File: src/rtl/sync_fifo_param_pkg.sv
// ---------------------------------------------------------------------------
// sync_fifo_param_pkg
//   Shared definitions for the clk_master write-buffer FIFO:
//   - fifo_mode_e : read-mode selector (standard registered read / FWFT)
//   - CLOG2       : ceiling log2, used to size pointers and the count port
// ---------------------------------------------------------------------------
package sync_fifo_param_pkg;

    typedef enum logic {
        FIFO_STD  = 1'b0,
        FIFO_FWFT = 1'b1
    } fifo_mode_e;

    function automatic int unsigned CLOG2(input int unsigned value);
        int unsigned v;
        int unsigned res;
        res = 0;
        v   = value - 1;
        while (v > 0) begin
            res = res + 1;
            v   = v >> 1;
        end
        return res;
    endfunction

endpackage

File: src/rtl/sync_fifo_param_ram.sv
// ---------------------------------------------------------------------------
// fifo_ram
//   DEPTH x DATA_W storage for sync_fifo_param. Synchronous write,
//   asynchronous (combinational) read. Contents are not reset.
// Ports
//   clk_master : write clock
//   wr_en      : write strobe (already qualified by the FIFO accept logic)
//   wr_addr    : write address
//   wr_data    : write data
//   rd_addr    : read address
//   rd_data    : combinational read data at rd_addr
// ---------------------------------------------------------------------------
module fifo_ram
    import sync_fifo_param_pkg::*;
#(
    parameter  int DATA_W = 8,
    parameter  int DEPTH  = 16,
    localparam int AW     = CLOG2(DEPTH)
) (
    input  logic              clk_master,
    input  logic              wr_en,
    input  logic [AW-1:0]     wr_addr,
    input  logic [DATA_W-1:0] wr_data,
    input  logic [AW-1:0]     rd_addr,
    output logic [DATA_W-1:0] rd_data
);

    logic [DATA_W-1:0] r_mem [DEPTH];

    always_ff @(posedge clk_master) begin
        if (wr_en) begin
            r_mem[wr_addr] <= wr_data;
        end
    end

    assign rd_data = r_mem[rd_addr];

endmodule

File: src/rtl/sync_fifo_param.sv
// ---------------------------------------------------------------------------
// sync_fifo_param
//   Single-clock FIFO buffering master write traffic ahead of the
//   master/memory CDC FIFO. Registered full/empty/almost flags derived from
//   the next occupancy, sticky overflow/underflow, and a choice of
//   registered-read (FWFT=0) or first-word-fall-through (FWFT=1) output.
// Ports
//   clk_master   : clock, all state on rising edge
//   reset        : asynchronous, active-high reset
//   wr_en        : write request
//   wr_data      : write data
//   rd_en        : read request (FWFT: pop current head)
//   rd_data      : read data
//   full         : count == DEPTH
//   empty        : count == 0
//   almost_full  : count >= AF_THRESH
//   almost_empty : count <= AE_THRESH
//   count        : occupancy (AW+1 bits)
//   overflow     : sticky, a write was rejected
//   underflow    : sticky, a read was rejected
//   clr_err      : clears overflow/underflow (a same-cycle new error wins)
// ---------------------------------------------------------------------------
module sync_fifo_param
    import sync_fifo_param_pkg::*;
#(
    parameter  int DATA_W    = 8,
    parameter  int DEPTH     = 16,
    parameter  int AF_THRESH = DEPTH - 2,
    parameter  int AE_THRESH = 2,
    parameter  int FWFT      = 0,
    localparam int AW        = CLOG2(DEPTH)
) (
    input  logic              clk_master,
    input  logic              reset,
    input  logic              wr_en,
    input  logic [DATA_W-1:0] wr_data,
    input  logic              rd_en,
    output logic [DATA_W-1:0] rd_data,
    output logic              full,
    output logic              empty,
    output logic              almost_full,
    output logic              almost_empty,
    output logic [AW:0]       count,
    output logic              overflow,
    output logic              underflow,
    input  logic              clr_err
);

    logic [AW-1:0]     r_wr_ptr;
    logic [AW-1:0]     r_rd_ptr;
    logic [AW:0]       r_count;
    logic              r_full;
    logic              r_empty;
    logic              r_almost_full;
    logic              r_almost_empty;
    logic              r_overflow;
    logic              r_underflow;

    logic              w_rd_acc;
    logic              w_wr_acc;
    logic [AW:0]       w_count_nxt;
    logic [DATA_W-1:0] w_ram_rd;

    // A write into a full FIFO is only taken when a read frees a slot in
    // the same cycle; a read of an empty FIFO is always rejected, even if a
    // write lands in that same cycle.
    assign w_rd_acc = rd_en & ~r_empty;
    assign w_wr_acc = wr_en & (~r_full | w_rd_acc);

    always_comb begin
        w_count_nxt = r_count;
        case ({w_wr_acc, w_rd_acc})
            2'b10:   w_count_nxt = r_count + (AW+1)'(1);
            2'b01:   w_count_nxt = r_count - (AW+1)'(1);
            default: w_count_nxt = r_count;
        endcase
    end

    // Flags are registered from the next count so they move on the same
    // edge as count itself.
    always_ff @(posedge clk_master or posedge reset) begin
        if (reset) begin
            r_wr_ptr       <= '0;
            r_rd_ptr       <= '0;
            r_count        <= '0;
            r_full         <= 1'b0;
            r_empty        <= 1'b1;
            r_almost_full  <= 1'b0;
            r_almost_empty <= 1'b1;
        end else begin
            if (w_wr_acc) begin
                r_wr_ptr <= r_wr_ptr + AW'(1);
            end
            if (w_rd_acc) begin
                r_rd_ptr <= r_rd_ptr + AW'(1);
            end
            r_count        <= w_count_nxt;
            r_full         <= (w_count_nxt == (AW+1)'(DEPTH));
            r_empty        <= (w_count_nxt == '0);
            r_almost_full  <= (w_count_nxt >= (AW+1)'(AF_THRESH));
            r_almost_empty <= (w_count_nxt <= (AW+1)'(AE_THRESH));
        end
    end

    always_ff @(posedge clk_master or posedge reset) begin
        if (reset) begin
            r_overflow  <= 1'b0;
            r_underflow <= 1'b0;
        end else begin
            if (wr_en & ~w_wr_acc) begin
                r_overflow <= 1'b1;
            end else if (clr_err) begin
                r_overflow <= 1'b0;
            end
            if (rd_en & ~w_rd_acc) begin
                r_underflow <= 1'b1;
            end else if (clr_err) begin
                r_underflow <= 1'b0;
            end
        end
    end

    fifo_ram #(
        .DATA_W (DATA_W),
        .DEPTH  (DEPTH)
    ) u_ram (
        .clk_master (clk_master),
        .wr_en      (w_wr_acc),
        .wr_addr    (r_wr_ptr),
        .wr_data    (wr_data),
        .rd_addr    (r_rd_ptr),
        .rd_data    (w_ram_rd)
    );

    generate
        if (FWFT == int'(FIFO_FWFT)) begin : g_fwft
            // Head of queue is always presented; valid whenever not empty.
            assign rd_data = w_ram_rd;
        end else begin : g_std
            logic [DATA_W-1:0] r_rd_data;

            always_ff @(posedge clk_master or posedge reset) begin
                if (reset) begin
                    r_rd_data <= '0;
                end else if (w_rd_acc) begin
                    r_rd_data <= w_ram_rd;
                end
            end

            assign rd_data = r_rd_data;
        end
    endgenerate

    assign full         = r_full;
    assign empty        = r_empty;
    assign almost_full  = r_almost_full;
    assign almost_empty = r_almost_empty;
    assign count        = r_count;
    assign overflow     = r_overflow;
    assign underflow    = r_underflow;

endmodule

File: config.mk
export PLATFORM = asap7
export DESIGN_NAME = sync_fifo_param
export DESIGN_NICKNAME = d
export VERILOG_FILES = /design/src/rtl/sync_fifo_param_pkg.sv /design/src/rtl/sync_fifo_param_ram.sv /design/src/rtl/sync_fifo_param.sv
export SDC_FILE = /design/constraint.sdc
export NUM_CORES = 1
export LEC_CHECK = 0
export BUFFER_PORTS_ARGS = -buffer_cell BUFx4_ASAP7_75t_R
export CORE_AREA = 1 1 19.9 12.6
export CORNER = WC
export CTS_CLUSTER_SIZE = 25
export DETAILED_ROUTE_END_ITERATION = 6
export DIE_AREA = 0 0 20.9 13.6
export GPL_TIMING_DRIVEN = 0
export PLACE_DENSITY = 0.68
export SKIP_CTS_REPAIR_TIMING = 1
export SLEW_MARGIN = 20
export SYNTH_ARGS = -nofsm -noshare
export SYNTH_HDL_FRONTEND = slang
export SYNTH_SLANG_ARGS = --single-unit
File: constraint.sdc
# times in ps, capacitances in fF
create_clock -name clk_master -period 670 [get_ports clk_master]
set_input_delay 100.5 -clock clk_master [delete_from_list [all_inputs] [get_ports clk_master]]
set_output_delay 100.5 -clock clk_master [all_outputs]
set_load 0.5 [all_outputs]
==> results of run 1 <==
[Yosys cell counts (3+ instances only)]
library cell / count / area, um2
AND3x1: 29 / 2.54
AO21x1: 91 / 7.96
DFFHQNx1: 128 / 37.3
DFFASRHQNx1: 27 / 10.2
OA211x2: 57 / 6.65
BUFx6f: 4 / 0.583
OAI21x1: 5 / 0.583
BUFx2: 33 / 2.41
BUFx3: 12 / 1.05
OR4x1: 9 / 0.919
AO221x1: 4 / 0.583
AO32x1: 6 / 0.700
OR3x1: 9 / 0.787
NAND2x1: 116 / 10.1
NOR2x1: 45 / 3.94
XNOR2x2: 8 / 1.28
INVx1: 81 / 3.54
OA21x2: 67 / 6.84
AND2x2: 23 / 2.01
AND2x4: 4 / 0.583
NAND2x2: 3 / 0.437
AND4x1: 6 / 0.612
AOI22x1: 4 / 0.583
OR5x1: 3 / 0.350
[stage by stage]
stage	power, uW	std cells	hold WS, ps	setup WS (ps)	util
3_5_place_dp	1020	935	96.3	135	0.524
5_1_grt	1260	968	9.29	125	0.550
6_report	1230	968	18.1	143	0.550
4_1_cts	1220	967	-1.64	146	0.550
3_3_place_gp	1010	934	96.3	140	0.523
2_1_floorplan	924	819	94.2	181	-
[state kept, by name (all words and copies together) (netlist names)]
signal / count
almost_empty: 1
count: 5
almost_full: 1
rd_data: 8
r_wr_ptr: 4
overflow: 1
u_ram.r_mem: 128
r_rd_ptr: 4
underflow: 1
full: 1
empty: 1
[power by group through the flow]
stage	Sequential, uW	Clock [uW]	Combinational, uW
6_report	483	207	536
5_1_grt	489	215	559
4_1_cts	483	208	532
3_5_place_dp	489	0	529
3_3_place_gp	488	0	523
2_1_floorplan	480	0	444
[cells by family (layout without fill, tap and decap cells)]
family	count (synthesis)	in the layout	synth area share
AOI/OAI and AO/OA	239	239	0.234
xor gates and xnor gates	10	10	0.0154
adders and majority gates	1	1	0.00194
buffers and inverters	135	200	0.0763
DFF	155	155	0.453
other	1	27	0.000416
and+or+nand+nor	252	252	0.219
[worst max-delay path, delay by kind of cell, from the launching register on]
family	cells	cell delay [ps]
AO/OA/AOI/OAI	2	71
XOR/XNOR	1	46
AND/OR/NAND/NOR	3	146
adder cells (fa/ha/maj)	1	47
buffers and inverters	3	68
flip-flops	1	116
[final timing paths]
check	end	slack (ps)	cells past startpoint
worst max register to register	almost_full$_DFF_PP0_	143	10
min in group asynchronous	almost_full$_DFF_PP0_	27	3
worst max-delay path	almost_full$_DFF_PP0_	143	10
worst min-delay path	underflow$_DFFE_PP0P_	18	3
worst min register to register	u_ram.r_mem[0][6]$_DFFE_PP_	97	2
max in group asynchronous	rd_data[6]$_DFFE_PP0P_	539	4
[cell type report]
type                    count  area share
repair buffers             33      0.0293
clock inverters             3     0.00186
well taps                  84      0.0208
tie cells                  27      0.0100
inverters                  85      0.0330
multi-input cells         502       0.420
plain buffers              50      0.0353
flip-flops and latches    155       0.404
clock buffers              29      0.0451
[metal layers]
metal / vias up / GRT usage
M5: 4 / 0.0245
M2: 3994 / 0.268
M4: 57 / 0.0342
M1: 2785 / -
M7: - / 0
M6: 0 / 0
M3: 510 / 0.186
[cell usage in the layout, fill, tap and decap left out, types with 4 or more instances in the layout]
cell,instances
BUFx3,12
AO221x1,4
AO21x1,91
OAI21x1,5
OR4x1,9
XNOR2x2,8
NOR2x1,45
BUFx10,18
BUFx4,33
OA21x2,67
BUFx4f,5
AND4x1,6
DFFHQNx1,128
BUFx2,38
AND2x2,23
NAND2x1,116
DFFASRHQNx1,27
AO32x1,6
OA211x2,57
AND3x1,29
AOI22x1,4
AND2x4,4
BUFx6f,4
TIEHIx1,27
OR3x1,9
INVx1,80
==> results.py, run 1 <==
metrics = {
    "power": {
        "p_sw_uw": 401,
        "power_frac_comb": 0.437,
        "power_density_nw_per_um2": 10400,
        "seq_power_share": 0.394,
        "peakVddDrop_mv": 3.62,
        "clockPowerShare": 0.169,
        "switching_share": 0.327,
        "p_int_uw": 823,
        "p_leak_uw": 1.31,
    },
    "drt": {
        "wire_per_inst_um": 2.45,
        "drt_wl_total_mm": 2.37,
        "m4_length_um": 309,
        "wl_m3_mm": 1.04,
        "ant_nets": 0,
        "vias": 7350,
        "top_layer_used": "M6",
        "firstDrtPassIters": 4,
        "wl_m2_um": 972,
        "first_iter_violations": 171,
        "drc": 0,
        "viasPerCell": 7.59,
    },
    "hold_path": {
        "hp-start": "clr_err",
        "min_path_type": "in2reg",
    },
    "sta": {
        "rsz0062_at_grt": "false",
        "finalSetupViolCount": 0,
        "hold_violations": 0,
        "worstMarginPinSlew_ps": 136,
        "fin_skew_ps": 7.84,
        "tns_ps": 0,
        "max_freq_mhz": 1900,
        "period_minus_slack_ps": 527,
        "slew_violations": 0,
        "timing.final.crit_share": 0.787,
        "slew_headroom": 0.574,
    },
    "layout": {
        "nFillCells": 1043,
        "drive_gt1_frac": 0.327,
        "antenna_cells": 0,
        "fin_nets": 885,
        "register_area_um2": 47.6,
        "syn2layout_area_growth_pct": 12.0,
        "multi_input_area_um2": 49.4,
        "fin_area_um2": 118,
    },
    "setup_path": {
        "crit_start": "empty$_DFF_PP1_",
        "cp_slowest_cell": "DFFASRHQNx1",
        "r2r_start": "empty$_DFF_PP1_",
        "cp_data_arrival_time_ps": 622,
        "path_common_cell": "INVx1",
        "crit_path_max_incr_delay_ps": 116,
        "required_ps": 765,
        "crit_path_cell_trace": "NAND2x2 -> OR2x6 -> INVx6 -> FAx1 -> INVx1 -> AND4x1 -> AO21x1 -> XNOR2x2 -> INVx1 -> AO31x2",
        "worstSetupPathType": "reg2reg",
        "endpoint_kind": "register",
        "crit_path_start_kind": "register",
        "path_max_fanout": 9,
    },
    "placed_design": {
        "gp_congestion": 0.592,
        "io_buffers": 31,
        "hpwl_mm": 1.74,
        "place_area_um2": 112,
    },
    "grt": {
        "grt_pass1_vias": 6595,
        "overflow": 0,
        "track_usage": 0.104,
        "grt_pass1_wl_mm": 3.57,
        "grt_max_degree": 17,
    },
    "clocking": {
        "cts_buffers": 17,
        "clk_latency_ps": 127,
        "cts_root_buf": "BUFx4",
        "clkSinkCount": 155,
        "h-tree-depth": 4,
        "cts_tree": "built",
        "clockBufferDepth": 2,
        "clk_pin_slew_ps": 24,
    },
    "die": {
        "initial_core_util": 0.491,
        "core_um2": 214,
        "die_y_um": 13.6,
        "ioPinCount": 32,
        "die_width_um": 20.9,
        "die-area_um2": 284,
        "rows": 42,
    },
    "synth": {
        "netlist_area_um2": 105,
        "yosysSeqAreaShare": 0.453,
        "syn_area_per_cell_um2": 0.132,
        "ys_async_sr_fraction": 0.174,
        "synth_cells": 793,
        "synth_cell_types": 40,
        "synth_warnings": 1,
        "ys.flop_type": "DFFHQNx1",
        "ys_seq_elements": 155,
    },
    "flow_run": {
        "cap_violations": 0,
    },
    "outcome": {
        "outcome": "complete, no violations",
    },
}
Power figures use the tool's default switching activity.
==> run 2, diff against run 1 <==
- ABC_AREA: not set -> 1
- CORE_AREA: 1 1 19.9 12.6 -> 1 1 20.4 12.9
- DIE_AREA: 0 0 20.9 13.6 -> 0 0 21.4 13.9
- PLACE_DENSITY: 0.68 -> 0.71
- clock period: 670 -> 440 ps (I/O delays scaled with it)
==> run 2 against run 1 <==
The flow now finishes with violations (negative setup slack). Sequential cell count is the same. Worst setup slack lost 160 ps. Core utilization grew 1.8 points. Register-to-register slack lost 160 ps. Maximum frequency grew 15%. Sequential power grew 59%. Combinational power grew 50%. Critical path depth grew 1. Clock power grew 39%. First-iteration DRC count shrank 18%. Critical endpoint unchanged. Highest routed layer is now M5. Cell count grew 2.7%.
==> results.py, run 2 <==
metrics = {
    "synth": {
        "synth-xor-area-share": 0.0174,
        "synth_most_common_cell": "OAI21x1",
        "synthAdderAreaFrac": 0.00184,
        "ys_async_sr_fraction": 0.174,
        "synth_commonest_cells": "OAI21x1 (137), NAND2x1 (135), DFFHQNx1 (128)",
        "synth_warnings": 1,
        "synth_area_leader_cell": "DFFHQNx1",
        "syn_area_per_cell_um2": 0.139,
        "ys_seq_elements": 155,
        "synth_area_leaders": "DFFHQNx1 (34%), OAI21x1 (14%), NAND2x1 (11%), DFFASRHQNx1 (9.2%), AOI21x1 (5.5%)",
        "synth_cell_types": 33,
        "synth_compound_area_frac": 0.283,
        "synth_top_area_share": 0.336,
        "yosysSeqAreaShare": 0.428,
        "ys.flop_type": "DFFHQNx1",
        "netlist_area_um2": 111,
        "yosys.area_share.simple": 0.185,
        "synth_comb_area_leader": "compound AO/OA/AOI/OAI gates",
        "synth_cells": 798,
    },
    "drt": {
        "drc": 0,
        "ant_nets": 0,
        "wl_m3_um": 947,
        "vias": 7557,
        "wl_m2_mm": 1.13,
        "wire_per_inst_um": 2.44,
        "firstDrtPassIters": 3,
        "viasPerCell": 7.60,
        "m4_length_um": 323,
        "first_iter_violations": 141,
        "drt_wl_total_mm": 2.43,
    },
    "power": {
        "peakVddDrop_mv": 6.32,
        "power_frac_comb": 0.431,
        "seq_power_share": 0.414,
        "power_density_nw_per_um2": 14600,
        "p_int_uw": 1190,
        "p_sw_uw": 671,
        "clockPowerShare": 0.155,
        "p_leak_uw": 1.54,
        "switching_share": 0.361,
    },
    "sta": {
        "period_minus_slack_ps": 460,
        "timing.final.crit_share": 1.05,
        "hold_violations": 0,
        "hold_slack_ps": 5.93,
        "slew_headroom": 0.483,
        "slew_violations": 0,
        "worstMarginPinSlew_ps": 165,
        "finalWorstSetupSlack_ps": -19.9,
        "rsz0062_at_grt": "true",
        "tns_ps": -115,
        "max_freq_mhz": 2170,
        "finalSetupViolCount": 14,
        "fin_skew_ps": 7.81,
    },
    "setup_path": {
        "required_ps": 532,
        "path_max_fanout": 10,
        "r2r_start": "empty$_DFF_PP1_",
        "crit_path_start_kind": "register",
        "worstSetupPathType": "reg2reg",
        "reg2reg_depth": 11,
        "cp_data_arrival_time_ps": 552,
        "endpoint_kind": "register",
        "r2r-end": "almost_full$_DFF_PP0_",
        "r2r_slack_ps": -20,
    },
    "layout": {
        "final_common_cell": "OAI21x1",
        "antenna_cells": 0,
        "final_cell_mix": "OAI21x1 (137), NAND2x1 (128), DFFHQNx1 (128)",
        "top_register": "u_ram.r_mem",
        "drive_gt1_frac": 0.275,
        "largest_reg_flops": 128,
        "syn2layout_area_growth_pct": 14.7,
        "fin_nets": 910,
    },
    "clocking": {
        "h-tree-depth": 4,
        "clockBufferDepth": 2,
        "clkSinkCount": 155,
        "cts_tree": "built",
        "cts_root_buf": "BUFx4",
        "clk_latency_ps": 126,
        "cts_buffers": 17,
        "clk_pin_slew_ps": 22,
    },
    "hold_path": {
        "holdPathEnd": "u_ram.r_mem[7][1]$_DFFE_PP_",
        "hp-start": "wr_data[1]",
        "hold_depth": 3,
        "min_path_type": "in2reg",
    },
    "die": {
        "initial_core_util": 0.495,
        "core_um2": 224,
        "die-area_um2": 297,
        "die_width_um": 21.4,
        "ioPinCount": 32,
        "die_y_um": 13.9,
        "rows": 43,
    },
    "outcome": {
        "violations": "negative setup slack",
        "outcome": "complete, but fails checks",
    },
    "grt": {
        "grt_pass1_wl_mm": 3.60,
        "track_usage": 0.0996,
        "overflow": 0,
        "grt_max_degree": 17,
        "grt_pass1_vias": 6312,
    },
    "placed_design": {
        "gp_congestion": 0.588,
        "hpwl_mm": 1.79,
        "io_buffers": 23,
    },
    "flow_run": {
        "cap_violations": 0,
    },
}
==> run 2: cell count changes in the layout (fill, tap and decap cells not counted), moves of 20 or more <==
cell | previous run | this run
OAI21x1 | 5 | 137
OA21x2 | 67 | 19
OR3x1 | 9 | 29
AOI21x1 | 1 | 52
AND3x1 | 29 | 8
AO21x1 | 91 | 62
OA211x2 | 57 | 8
INVx1 | 80 | 37
NOR2x1 | 45 | 11
BUFx2 | 38 | 61
==> run 2: cell type report <==
cell class / count / area, um2
Fill cell: 1128 / 96.9
Tie cell: 27 / 1.18
Sequential cell: 155 / 47.6
Multi-Input combinational cell: 523 / 56.1
Inverter: 45 / 2.11
Clock inverter: 5 / 0.365
Tap cell: 86 / 2.51
Clock buffer: 26 / 4.55
Buffer: 63 / 6.74
Timing Repair Buffer: 64 / 6.36
==> run 2: metal layers <==
metal  global-route usage  share of wire
M7                      0              0
M6                      0              0
M5                 0.0166          0.014
M4                 0.0401           0.13
M3                  0.153           0.39
M2                  0.285           0.46
==> run 2: cell families (layout without fill, tap and decap cells) <==
kind of cell,count (synthesis),in the layout
other cells,1,27
xor+xnor,12,12
simple gates,224,224
flops,155,155
fa+ha+maj,1,1
buf+inv,119,203
compound gates,286,286
==> run 2: through the flow <==
stage	instance area [um2]	power (uW)	instances	utilization	worst slack (ps)
final	128	1860	994	0.568	-19.9
after floorplan	112	1400	824	-	-5.88
after CTS	122	1820	965	0.545	-38.1
after detailed placement	117	1550	934	0.523	-33.9
after global placement	117	1540	933	0.522	-30.0
after global routing	128	1920	994	0.568	-36.0
==> run 2: power groups by stage <==
stage	clock network, uW	registers [uW]	logic [uW]
2_1_floorplan	0	761	635
3_3_place_gp	0	777	761
3_5_place_dp	0	779	767
4_1_cts	289	768	767
5_1_grt	301	782	840
6_report	288	770	802
==> run 2: critical path, stage by stage (launching register included) <==
cell and delay, ps:
DFFASRHQNx1 115, NAND2x2 39, BUFx2 36, BUFx6f 32, NAND3x2 20, NAND2x2 36, OR2x2 39, NAND2x1 22
INVx2 21, AND2x2 32, NAND2x1 14, NAND2x1 18
==> run 2: worst max-delay path by stage <==
stage	start	end	slack [ps]
2_1_floorplan	empty$_DFF_PP1_	almost_full$_DFF_PP0_	-6
3_3_place_gp	empty$_DFF_PP1_	u_ram.r_mem[7][7]$_DFFE_PP_	-30
3_5_place_dp	empty$_DFF_PP1_	almost_full$_DFF_PP0_	-34
4_1_cts	empty$_DFF_PP1_	almost_full$_DFF_PP0_	-38
5_1_grt	empty$_DFF_PP1_	almost_full$_DFF_PP0_	-36
6_report	empty$_DFF_PP1_	almost_full$_DFF_PP0_	-20
==> run 3, diff against run 2 <==
- CORE_AREA: 1 1 20.4 12.9 -> 1 1 21.1 13.3
- DIE_AREA: 0 0 21.4 13.9 -> 0 0 22.1 14.3
- SYNTH_HIERARCHICAL: not set -> 1
- SYNTH_MINIMUM_KEEP_SIZE: not set -> 0
==> run 3 against run 2 <==
The run still ends with negative setup slack unresolved. Critical path type unchanged. Sequential power about the same. Maximum frequency is 2.0% lower. Via count grew 8.3%. Routed wire length rose by 11%. Combinational power increased by 28%. Sequential share of layout area is 2.4 points lower. Synthesized cell count rose by 9.3%. Critical endpoint is now full$_DFF_PP0_. Register-to-register slack got worse by 9 ps. Largest power group unchanged. First-iteration DRC count shrank 18%. Area after synthesis is 7.7% higher. Critical path depth down 2.
==> results.py, run 3 <==
metrics = {
    "outcome": {
        "outcome": "complete, but fails checks",
        "violations": "negative setup slack",
    },
    "flow_run": {
        "cap_violations": 0,
    },
    "setup_path": {
        "path_max_fanout": 6,
        "worstSetupPathType": "reg2reg",
        "crit_path_start_kind": "register",
        "reg2reg_depth": 9,
        "cp_data_arrival_time_ps": 564,
        "r2r_start": "empty$_DFF_PP1_",
        "r2r_slack_ps": -29,
        "crit_start": "empty$_DFF_PP1_",
        "crit_end": "full$_DFF_PP0_",
        "endpoint_kind": "register",
        "required_ps": 535,
        "r2r-end": "full$_DFF_PP0_",
    },
    "sta": {
        "hold_violations": 0,
        "slew_headroom": 0.631,
        "timing.final.crit_share": 1.07,
        "period_minus_slack_ps": 469,
        "finalWorstSetupSlack_ps": -29.3,
        "fin_skew_ps": 8.27,
        "slew_violations": 0,
        "worstMarginPinSlew_ps": 118,
        "finalSetupViolCount": 12,
        "max_freq_mhz": 2130,
        "rsz0062_at_grt": "true",
    },
    "power": {
        "p_leak_uw": 1.53,
        "power_density_nw_per_um2": 15500,
        "power_uw": 2110,
        "peakVddDrop_mv": 4.79,
    },
    "clocking": {
        "clk_latency_ps": 129,
        "cts_root_buf": "BUFx4",
        "cts_buffers": 17,
        "clk_pin_slew_ps": 24,
        "cts_tree": "built",
        "clkSinkCount": 155,
        "h-tree-depth": 4,
        "clockBufferDepth": 2,
    },
    "layout": {
        "fin_area_um2": 136,
        "antenna_cells": 0,
        "final_cell_mix": "NAND2x1 (189), DFFHQNx1 (128), OAI21x1 (125)",
        "fin_nets": 1006,
        "final_common_cell": "NAND2x1",
        "drive_gt1_frac": 0.287,
        "stdcell_count": 1095,
        "top_register": "u_ram/r_mem",
        "largest_reg_flops": 128,
        "register_area_um2": 47.6,
        "nFillCells": 1312,
        "syn2layout_area_growth_pct": 13.9,
        "multi_input_area_um2": 63.1,
    },
    "synth": {
        "synth_area_leaders": "DFFHQNx1 (31%), NAND2x1 (14%), OAI21x1 (12%), AOI21x1 (9.1%), DFFASRHQNx1 (8.6%)",
        "ys_async_sr_fraction": 0.174,
        "synth_cell_types": 29,
        "yosysSeqAreaShare": 0.398,
        "synth_commonest_cells": "NAND2x1 (190), DFFHQNx1 (128), OAI21x1 (125)",
        "synth_top_area_share": 0.312,
        "synth_area_leader_cell": "DFFHQNx1",
        "ys.flop_type": "DFFHQNx1",
        "synth_most_common_cell": "NAND2x1",
        "synth_cells": 872,
        "ys_seq_elements": 155,
        "syn_area_per_cell_um2": 0.137,
        "netlist_area_um2": 120,
        "synth_warnings": 33,
    },
    "die": {
        "rows": 45,
        "initial_core_util": 0.492,
        "ioPinCount": 32,
        "die_width_um": 22.1,
        "die-area_um2": 316,
        "die_y_um": 14.3,
        "core_um2": 243,
    },
    "drt": {
        "viasPerCell": 7.48,
        "ant_nets": 0,
        "vias": 8186,
        "drt_wl_total_mm": 2.70,
        "wire_per_inst_um": 2.46,
        "drc": 0,
        "firstDrtPassIters": 3,
        "first_iter_violations": 115,
    },
    "grt": {
        "grt_pass1_wl_mm": 3.98,
        "grt_max_degree": 17,
        "grt_pass1_vias": 6807,
        "track_usage": 0.106,
        "overflow": 0,
    },
    "placed_design": {
        "placedCellCount": 1011,
        "io_buffers": 22,
        "hpwl_mm": 1.93,
        "place_area_um2": 126,
        "gp_congestion": 0.579,
    },
    "hold_path": {
        "min_path_type": "in2async",
    },
}
-- run 3: routing by layer --
metal	wire, um	up-vias	track usage
M4	324	54	0.0417
M3	1100	454	0.164
M2	1230	4650	0.299
M7	0	-	0
M1	-	3028	-
M6	0	0	0
M5	44	0	0.0200
-- run 3: how the worst min path moves through the flow --
| stage | from | to | slack [ps] | depth (start not counted) |
|---|---|---|---|---|
| floorplan | u_ram/r_mem[12][5]$_DFFE_PP_ | u_ram/r_mem[12][5]$_DFFE_PP_ | 73 | 1 |
| global placement | u_ram/r_mem[10][3]$_DFFE_PP_ | u_ram/r_mem[10][3]$_DFFE_PP_ | 75 | 1 |
| detailed placement | u_ram/r_mem[12][5]$_DFFE_PP_ | u_ram/r_mem[12][5]$_DFFE_PP_ | 76 | 1 |
| CTS | reset | rd_data[6]$_DFFE_PP0P_ | -35 | 2 |
| global route | reset | overflow$_DFFE_PP0P_ | 15 | 4 |
| finish | reset | rd_data[6]$_DFFE_PP0P_ | 22 | 4 |
-- run 3: stage by stage --
stage          utilization  setup slack (ps)  TNS, ps  hold slack (ps)
2_1_floorplan            -             -31.3     -126             72.8
3_3_place_gp         0.516             -66.9    -1406             75.1
3_5_place_dp         0.517             -75.8    -1702             75.5
4_1_cts              0.540             -82.1    -1997            -35.1
5_1_grt              0.560             -37.9     -406             15.2
6_report             0.560             -29.3     -198             21.9
-- run 3: area by class of cell --
cell class / count / share of cell area
clock inverter: 7 / 0.00407
tap: 90 / 0.0193
sequential: 155 / 0.349
buffer: 59 / 0.0513
timing repair buffer: 77 / 0.0481
clock buffer: 25 / 0.0363
multi-input combinational: 597 / 0.463
tie: 27 / 0.00867
inverter: 58 / 0.0204
-- run 3: cell families after synthesis --
group           Yosys count  synth area share
compound gates          289             0.270
xor+xnor                 13            0.0174
fa+ha+maj                 1           0.00171
buf+inv                 119            0.0796
flops                   155             0.398
other cells               1          0.000366
simple gates            294             0.233
-- run 3: power by group --
| group | total (uW) | internal, uW | switching [uW] |
|---|---|---|---|
| combinational | 1030 | 464 | 562 |
| sequential | 769 | 636 | 133 |
| clock | 315 | 187 | 128 |
-- run 3: critical path, stage by stage (launching register included) --
cell and delay (ps):
DFFASRHQNx1 106, NAND2x2 46, NOR2x2 35, BUFx2 38, XOR2x2 56, INVx1 27, XOR2x2 47, AOI21x1 26
NAND2x1 31, NOR2x1 21
